`config.mk`:
```
export PLATFORM = asap7
export DESIGN_NAME = int_to_fp_pipe
export DESIGN_NICKNAME = d
export VERILOG_FILES = /design/src/rtl/int_to_fp_pkg.sv /design/src/rtl/int_to_fp_lzc.sv /design/src/rtl/int_to_fp_pipe.sv
export SDC_FILE = /design/constraint.sdc
export NUM_CORES = 1
export LEC_CHECK = 0
export BUFFER_PORTS_ARGS = -buffer_cell BUFx2_ASAP7_75t_R
export CAP_MARGIN = 30
export CORE_ASPECT_RATIO = 2
export CORE_MARGIN = 0.5
export CORE_UTILIZATION = 60
export CORNER = BC
export DETAILED_ROUTE_END_ITERATION = 7
export GPL_TIMING_DRIVEN = 0
export PLACE_DENSITY_LB_ADDON = 0.25
export SETUP_SLACK_MARGIN = 10.0
export SLEW_MARGIN = 15
export SYNTH_ARGS = -nofsm -noshare
export SYNTH_HDL_FRONTEND = slang
export SYNTH_SLANG_ARGS = --single-unit
```
`constraint.sdc`:
```
# times in ps, capacitances in fF
create_clock -name clk -period 435 [get_ports clk]
set_input_delay 43.5 -clock clk [delete_from_list [all_inputs] [get_ports clk]]
set_output_delay 43.5 -clock clk [all_outputs]
set_load 1 [all_outputs]
```
`src/rtl/int_to_fp_pkg.sv`:
```
// Shared types and elaboration helpers for the integer-to-float converter.
package int_to_fp_pkg;

  typedef enum logic [1:0] {
    RM_RNE = 2'd0,
    RM_RTZ = 2'd1,
    RM_RUP = 2'd2,
    RM_RDN = 2'd3
  } rmode_e;

  function automatic int clog2(input int value);
    int r;
    r = 0;
    while ((1 << r) < value) r++;
    return r;
  endfunction

  function automatic int fp_bias(input int exp_w);
    return (1 << (exp_w - 1)) - 1;
  endfunction

  function automatic int fp_width(input int exp_w, input int man_w);
    return 1 + exp_w + man_w;
  endfunction

endpackage

```
`src/rtl/int_to_fp_lzc.sv`:
```
// Combinational leading-zero counter; count is WIDTH when the input is all zeros.
module int_to_fp_lzc
  import int_to_fp_pkg::*;
#(
  parameter int WIDTH = 32,
  parameter int CNT_W = clog2(WIDTH) + 1
) (
  input  logic [WIDTH-1:0] value,
  output logic [CNT_W-1:0] count,
  output logic             all_zero
);

  // Scanning upward lets the highest set bit be the last one to write the count.
  always_comb begin
    count    = CNT_W'(WIDTH);
    all_zero = 1'b1;
    for (int i = 0; i < WIDTH; i++) begin
      if (value[i]) begin
        count    = CNT_W'(WIDTH - 1 - i);
        all_zero = 1'b0;
      end
    end
  end

endmodule

```
`src/rtl/int_to_fp_pipe.sv`:
```
// Three-stage integer to IEEE-754 converter with valid/ready handshakes.
// Define INT_TO_FP_RMODE_EN to add a per-beat rmode port; otherwise RNE is fixed.
module int_to_fp_pipe
  import int_to_fp_pkg::*;
#(
  parameter int INT_W = 32,
  parameter int EXP_W = 8,
  parameter int MAN_W = 23
) (
  input  logic                   clk,
  input  logic                   rst,
  input  logic                   in_valid,
  output logic                   in_ready,
  input  logic [INT_W-1:0]       in_data,
  input  logic                   in_signed,
`ifdef INT_TO_FP_RMODE_EN
  input  logic [1:0]             rmode,
`endif
  output logic                   out_valid,
  input  logic                   out_ready,
  output logic [EXP_W+MAN_W:0]   out_fp,
  output logic                   out_inexact
);

  localparam int FP_W  = fp_width(EXP_W, MAN_W);
  localparam int BIAS  = fp_bias(EXP_W);
  localparam int CNT_W = clog2(INT_W) + 1;
  localparam int EXT_W = INT_W + MAN_W + 1;

  if (INT_W < 2 || INT_W > 64 || MAN_W < 1 || INT_W >= (1 << (EXP_W - 1))) begin : g_bad_params
    $error("int_to_fp_pipe: illegal INT_W/EXP_W/MAN_W combination");
  end

  logic               en;
  logic               in_sign;
  logic [INT_W-1:0]   in_mag;
  rmode_e             in_rmode;

  logic               s1_valid;
  logic               s1_sign;
  logic [INT_W-1:0]   s1_mag;
  rmode_e             s1_rmode;

  logic [CNT_W-1:0]   lzc_count;
  logic               lzc_zero;

  logic               s2_valid;
  logic               s2_sign;
  logic               s2_zero;
  logic [EXP_W-1:0]   s2_idx;
  logic [INT_W-1:0]   s2_norm;
  rmode_e             s2_rmode;

  logic [EXT_W-1:0]   ext;
  logic [MAN_W-1:0]   frac;
  logic               guard;
  logic               sticky;
  logic               inexact;
  logic               round_up;
  logic [MAN_W:0]     frac_rnd;
  logic [EXP_W-1:0]   exp_rnd;
  logic [FP_W-1:0]    result;

  // The whole pipe moves together, so bubbles stay in place while stalled.
  assign en       = !out_valid || out_ready;
  assign in_ready = en;

  assign in_sign = in_signed & in_data[INT_W-1];
  assign in_mag  = in_sign ? -in_data : in_data;

`ifdef INT_TO_FP_RMODE_EN
  assign in_rmode = rmode_e'(rmode);
`else
  assign in_rmode = RM_RNE;
`endif

  int_to_fp_lzc #(
    .WIDTH (INT_W),
    .CNT_W (CNT_W)
  ) u_lzc (
    .value    (s1_mag),
    .count    (lzc_count),
    .all_zero (lzc_zero)
  );

  always_ff @(posedge clk) begin
    if (rst) begin
      s1_valid    <= 1'b0;
      s2_valid    <= 1'b0;
      out_valid   <= 1'b0;
      out_fp      <= '0;
      out_inexact <= 1'b0;
    end else if (en) begin
      s1_valid  <= in_valid;
      s2_valid  <= s1_valid;
      out_valid <= s2_valid;
      if (s2_valid) begin
        out_fp      <= result;
        out_inexact <= inexact;
      end
    end
  end

  // Payload registers carry no reset; their valid bits qualify them.
  always_ff @(posedge clk) begin
    if (en) begin
      s1_sign  <= in_sign;
      s1_mag   <= in_mag;
      s1_rmode <= in_rmode;
      s2_sign  <= s1_sign;
      s2_zero  <= lzc_zero;
      s2_idx   <= EXP_W'(INT_W - 1 - int'(lzc_count));
      s2_norm  <= s1_mag << lzc_count;
      s2_rmode <= s1_rmode;
    end
  end

  // Bits below the hidden one are padded so guard and sticky exist for any MAN_W.
  always_comb begin
    ext      = {s2_norm[INT_W-2:0], {(MAN_W + 2){1'b0}}};
    frac     = ext[EXT_W-1 -: MAN_W];
    guard    = ext[EXT_W-1-MAN_W];
    sticky   = |ext[EXT_W-2-MAN_W:0];
    inexact  = !s2_zero && (guard || sticky);
    round_up = 1'b0;
    case (s2_rmode)
      RM_RNE:  round_up = guard && (sticky || frac[0]);
      RM_RTZ:  round_up = 1'b0;
      RM_RUP:  round_up = (guard || sticky) && !s2_sign;
      default: round_up = (guard || sticky) && s2_sign;
    endcase
    frac_rnd = {1'b0, frac} + {{MAN_W{1'b0}}, round_up};
    exp_rnd  = s2_idx + EXP_W'(BIAS) + {{(EXP_W - 1){1'b0}}, frac_rnd[MAN_W]};
    result   = s2_zero ? '0 : {s2_sign, exp_rnd, frac_rnd[MAN_W-1:0]};
  end

endmodule
```
==> results of run 1 <==
synth_stat cells, types with 4 or more instances:
master,count
XOR2x2,13
AOI21x1,14
OR5x1,4
AO221x1,7
AO32x1,19
OR2x2,23
OR3x1,40
DFFHQNx1,108
AND3x1,20
BUFx2,62
OAI22x1,24
AOI211x1,9
OA211x2,40
NOR3x1,6
NAND2x1,56
AO22x1,7
OR3x4,5
INVx1,78
AND2x2,77
OA21x2,47
OR4x1,10
XNOR2x2,31
OAI21x1,20
NOR2x1,38
AND4x1,21
AO21x1,97
cells by family after synthesis:
group | synth area share
XOR/XNOR | 0.0687
AND/OR/NAND/NOR | 0.263
buffers and inverters | 0.0754
flip-flops | 0.292
AO/OA/AOI/OAI | 0.301
what timing repair did:
| item | in CTS | in global routing |
|---|---|---|
| endpoints found under the setup margin | 0 | 0 |
| endpoints found under the hold margin | 2 | 0 |
| setup buffers | 0 | 0 |
| hold buffers | 1 | 0 |
per-layer routing:
| layer | routed length (µm) | track usage |
|---|---|---|
| M6 | 0 | 0 |
| M4 | 230 | 0.0239 |
| M7 | 0 | 0 |
| M5 | 73 | 0.0355 |
| M3 | 1330 | 0.318 |
| M2 | 803 | 0.309 |
area by class of cell:
class / instances / area (µm²) / area share
inverters: 78 / 3.41 / 0.0284
flip-flops and latches: 108 / 31.5 / 0.263
clock inverters: 7 / 1.79 / 0.0150
clock buffers: 9 / 0.919 / 0.00766
multi-input cells: 645 / 68.2 / 0.569
well taps: 140 / 4.08 / 0.0340
plain buffers: 64 / 4.72 / 0.0394
repair buffers: 72 / 5.25 / 0.0438
sequential cells by signal, indices dropped and copies added, names as in the netlist:
name         flops
out_fp          32
s1_mag          32
s2_norm         31
s2_idx           6
out_inexact      1
out_valid        1
s1_sign          1
s1_valid         1
s2_sign          1
s2_valid         1
s2_zero          1
worst max-delay path, stage by stage, from the launching register on:
cell,delay [ps]
DFFHQNx1,52
OR5x1,49
OR4x1,41
OR5x1,35
BUFx3,20
OR4x1,37
OR3x1,29
OR2x2,22
AND3x1,19
AND3x2,19
XNOR2x2,21
AO22x1,15
AND2x2,15
final timing paths:
path	depth (start not counted)	to	slack, ps
setup / recovery	12	out_fp[27]$_SDFFE_PP0P_	50
setup reg to reg	12	out_fp[27]$_SDFFE_PP0P_	50
hold reg to reg	1	s2_norm[3]$_SDFFCE_PP0P_	36
hold / removal	2	s1_mag[0]$_DFFE_PP_	8
power groups by stage:
| stage | Combinational (mW) | Clock, mW | Sequential (mW) |
|---|---|---|---|
| after global placement | 0.539 | 0 | 0.568 |
| final | 0.548 | 0.227 | 0.555 |
| after floorplan | 0.472 | 0 | 0.556 |
| after CTS | 0.544 | 0.228 | 0.554 |
| after detailed placement | 0.542 | 0 | 0.569 |
| after global routing | 0.566 | 0.238 | 0.559 |
==> impl_metrics.ini, run 1 <==
[floorplanning]
coreArea_um2 = 178
dieArea_um2 = 209
initial_utilization = 0.607
dieWidth_um = 10.5
io_pins = 72
die_h_um = 20.0
num_rows = 70

[logic_synthesis]
postSynthAreaPerCell_um2 = 0.121
synth_top_area_share = 0.292
async_reset_ff_frac = 0
yosysUniqueCellTypes = 41
synthCells = 895
synth_area_leader_cell = DFFHQNx1
ys_ff_latch = 108
synth_fp_nets = 932
synth_area_leaders = DFFHQNx1, AO21x1, AND2x2, XNOR2x2, NAND2x1
synth_ff_type = DFFHQNx1
synth_area_um2 = 108
synth-warning-count = 1
ys_seq_area_frac = 0.292

[power_and_ir_drop]
powerDensity_mw_per_mm2 = 11100
switchingPower_mw = 0.496
power.internal_mw = 0.834
fin_total_pwr_mw = 1.33
leakagePower_nw = 75.7
vdd_drop_max_mv = 3.27
power.share.clock = 0.171
combPwrFrac = 0.412
seqPwrFrac = 0.417
switching_share = 0.373

[routing]
drt_iter0_markers = 274
vias_per_cell = 7.65
dr.pass1.iters = 4
routedWlPerCell_um = 2.17
totalWireLength_um = 2430
ant_nets = 0
drc_errors = 0
num_vias = 8594

[final_layout]
nNetsFinal = 1015
area_growth_pct = 11.2
fin_util = 0.675
stdcell_area_um2 = 120
diodes = 0
finalNonFillerCells = 1123
layout_common_cells = BUFx2, DFFHQNx1, AO21x1
n_fill_cell = 1021
drive_above_1_share = 0.407
final_common_cell = BUFx2

[sta]
fin_crit_sh = 0.886
period_needed_ps = 385
rsz0062_at_grt = no
tightest_slew_ps = 65.1
fin_ws_ps = 49.8
fmax_mhz = 2600
skew_ps = 5.24
hold_viol_final = 0
drv_slew = 0
relSlewSlack = 0.797
setup_violations = 0
hold_slack_ps = 8.48
fin_tns_setup_ps = 0

[cts]
cts_tree = done
cts_max_path_buffers = 2
clockRootBuffer = BUFx4
clock_sinks = 108
ctsResizeCount = 0
cts_buffers = 9
clk_latency_ps = 54
htreeDepth = 3
clk_pin_slew_ps = 27

[worst_hold_path]
min_from = in_data[0]
hp-class = in2reg

[critical_path]
worstPathArrival_ps = 431
cp-start-kind = flip-flop
critPathKind = reg2reg
required_ps = 481
crit_path_start = s2_norm[10]$_SDFFCE_PP0P_
timing.rr.start = s2_norm[10]$_SDFFCE_PP0P_
crit_fanout = 9
end_kind = flip-flop

[place]
post-place-cells = 1106
placed_cell_area_um2 = 117
hpwl_um = 1930
io_buffers = 71
preCtsSetupSlack_ps = 30.8
gp_congestion = 0.630

[job]
maxCapViolCount = 0

[status]
status = complete, no violations

[global_route]
grt_pass1_vias = 7947
grt_usage = 0.143
gr-total-overflow = 0
grt_max_degree = 22
grt_pass1_wl_um = 3840
Note: power is estimated with default switching activity, not from simulation.
==> run 2: changes to the inputs <==
Settings changed: SYNTH_HIERARCHICAL from default to 1, SYNTH_MINIMUM_KEEP_SIZE from default to 0.
==> impl_metrics.ini, run 2 <==
[worst_hold_path]
holdPathStages = 3
min_delay_worst_endpoint = s1_mag[24]$_DFFE_PP_
min_from = in_data[24]
hp-class = in2reg

[global_route]
grt_usage = 0.149
grt_pass1_wl_um = 3730
grt_pass1_vias = 7796
gr-total-overflow = 0
grt_max_degree = 20

[routing]
vias_per_cell = 7.30
drt_iter0_markers = 140
drc_errors = 0
totalWireLength_um = 2440
num_vias = 8014
routedWlPerCell_um = 2.22
ant_nets = 0
dr.pass1.iters = 4

[final_layout]
n_fill_cell = 1012
final_common_cell = BUFx2
diodes = 0
drive_above_1_share = 0.395
nNetsFinal = 994
layout_common_cells = BUFx2, INVx1, DFFHQNx1
area_growth_pct = 10.9
stdcell_area_um2 = 115
reg.largest.list = out_fp: 32 flops, s1_mag: 32 flops, s2_norm: 31 flops

[critical_path]
reg2regPathDepth = 17
cpPeakStageDelay_ps = 43
crit_path_start = s1_mag[1]$_DFFE_PP_
required_ps = 481
critPathKind = reg2reg
crit_fanout = 10
cp_cell_sequence = INVx1 -> INVx2 -> AO21x1 -> AO21x1 -> AO221x1 -> OA211x2 -> OR5x1 -> OA211x2 -> OA21x2 -> BUFx2 -> BUFx2 -> OR3x2 -> NAND2x1 -> OA31x2 -> NAND2x1 -> OAI21x1 -> AO22x1
end_kind = flip-flop
timing.rr.start = s1_mag[1]$_DFFE_PP_
rr_endpoint = s2_norm[12]$_SDFFCE_PP0P_
r2r_slack_ps = 17
slowest_stage = DFFHQNx1
critPathBufInv = 4
cp-start-kind = flip-flop
worstPathArrival_ps = 464
crit_family = compound AO/OA/AOI/OAI gates

[floorplanning]
coreArea_um2 = 170
num_rows = 68
io_pins = 72
dieArea_um2 = 202
initial_utilization = 0.614
dieWidth_um = 10.3
die_h_um = 19.6

[logic_synthesis]
yosys-top-cells-count = INVx1, DFFHQNx1, AO21x1
ys_seq_area_frac = 0.303
synth_area_leader_cell = DFFHQNx1
yosysUniqueCellTypes = 32
synth_area_leaders = DFFHQNx1, AO21x1, OA21x2, OA211x2, NAND2x1
ys_ff_latch = 108
synthCells = 875
synth-warning-count = 33
synth.most_common_cell = INVx1
synth_fp_nets = 912
yosys.area_share.adder = 0
synth_comb_area_leader = compound AO/OA/AOI/OAI gates
synth_ff_type = DFFHQNx1
async_reset_ff_frac = 0
synth_compound_area_frac = 0.322
synthSimpleGateAreaFrac = 0.227
postSynthAreaPerCell_um2 = 0.119
synth_top_area_share = 0.303
synth_area_um2 = 104
synth_xor_area_frac = 0.0621

[place]
hpwl_um = 2080
io_buffers = 70
gp_congestion = 0.674
placed_cell_area_um2 = 113

[power_and_ir_drop]
vdd_drop_max_mv = 4.05
powerDensity_mw_per_mm2 = 11400
leakagePower_nw = 71.8

[cts]
clockRootBuffer = BUFx4
cts_buffers = 9
htreeDepth = 3
cts_tree = done
cts_max_path_buffers = 2
clk_latency_ps = 54
clock_sinks = 108
clk_pin_slew_ps = 25
postCtsSetupBuffers = 0

[sta]
period_needed_ps = 418
hold_slack_ps = 5.39
drv_slew = 0
skew_ps = 6.31
relSlewSlack = 0.828
rsz0062_at_grt = no
fmax_mhz = 2390
hold_viol_final = 0
setup_violations = 0
tightest_slew_ps = 55.0
fin_crit_sh = 0.960

[status]
status = complete, no violations

[job]
maxCapViolCount = 0
## run 2: metal layers
layer / wire, µm / vias up / track usage
M1: - / 3236 / -
M2: 624 / 4148 / 0.202
M3: 1430 / 447 / 0.375
M4: 105 / 167 / 0.0238
M5: 255 / 8 / 0.102
M6: 3 / 8 / 0.00162
M7: 24 / - / 0.0132
## run 2: worst max-delay path by stage
stage                                      endpoint  slack (ps)  depth (start not counted)
after global routing      s2_norm[12]$_SDFFCE_PP0P_          11                         17
after floorplan           s2_norm[14]$_SDFFCE_PP0P_          49                         15
after detailed placement  s2_norm[14]$_SDFFCE_PP0P_          -3                         15
after global placement    s2_norm[14]$_SDFFCE_PP0P_          -1                         15
after CTS                 s2_norm[12]$_SDFFCE_PP0P_          16                         15
final                     s2_norm[12]$_SDFFCE_PP0P_          17                         17
## run 2: worst register-to-register path, delay by kind of cell, from the launching register on
| kind | cells | stage delay (ps) |
|---|---|---|
| AND/OR/NAND/NOR | 4 | 93 |
| AO/OA/AOI/OAI | 9 | 183 |
| buffers and inverters | 4 | 92 |
| flip-flops | 1 | 43 |
## run 2: kinds of logic after synthesis
logic type	after synthesis
buf+inv	169
flops	108
xor+xnor	40
compound gates	297
simple gates	261
## run 2: final cells by class
class | instances | area [µm²] | share of cell area
multi-input cells | 598 | 63.6 | 0.551
repair buffers | 71 | 5.18 | 0.0449
flip-flops and latches | 108 | 31.5 | 0.273
clock inverters | 5 | 0.816 | 0.00708
inverters | 117 | 5.16 | 0.0447
plain buffers | 52 | 3.88 | 0.0336
well taps | 136 | 3.97 | 0.0344
clock buffers | 11 | 1.27 | 0.0110
## run 2: where the power goes
part,switching [mW],total (mW),leakage (nW),internal [mW]
sequential,0.0643,0.545,16.8,0.480
clock,0.144,0.227,1.52,0.0830
combinational,0.275,0.545,53.6,0.271
## run 2: timing repair
| item | CTS | global route |
|---|---|---|
| setup endpoints to repair | 2 | 4 |
| endpoints found under the hold margin | 1 | 0 |
| gates resized for setup | 2 | 3 |
| hold buffers | 1 | 0 |
## run 2: through the flow
| step | setup slack [ps] | util | total power, mW | cells | setup TNS, ps |
|---|---|---|---|---|---|
| global placement | -1.15 | 0.667 | 1.09 | 1081 | -1.15 |
| global route | 11.4 | 0.680 | 1.35 | 1098 | 0 |
| detailed placement | -2.92 | 0.667 | 1.10 | 1081 | -2.92 |
| finish | 17.2 | 0.680 | 1.32 | 1098 | 0 |
| floorplan | 48.6 | - | 1.01 | 875 | 0 |
| CTS | 15.6 | 0.680 | 1.31 | 1098 | 0 |
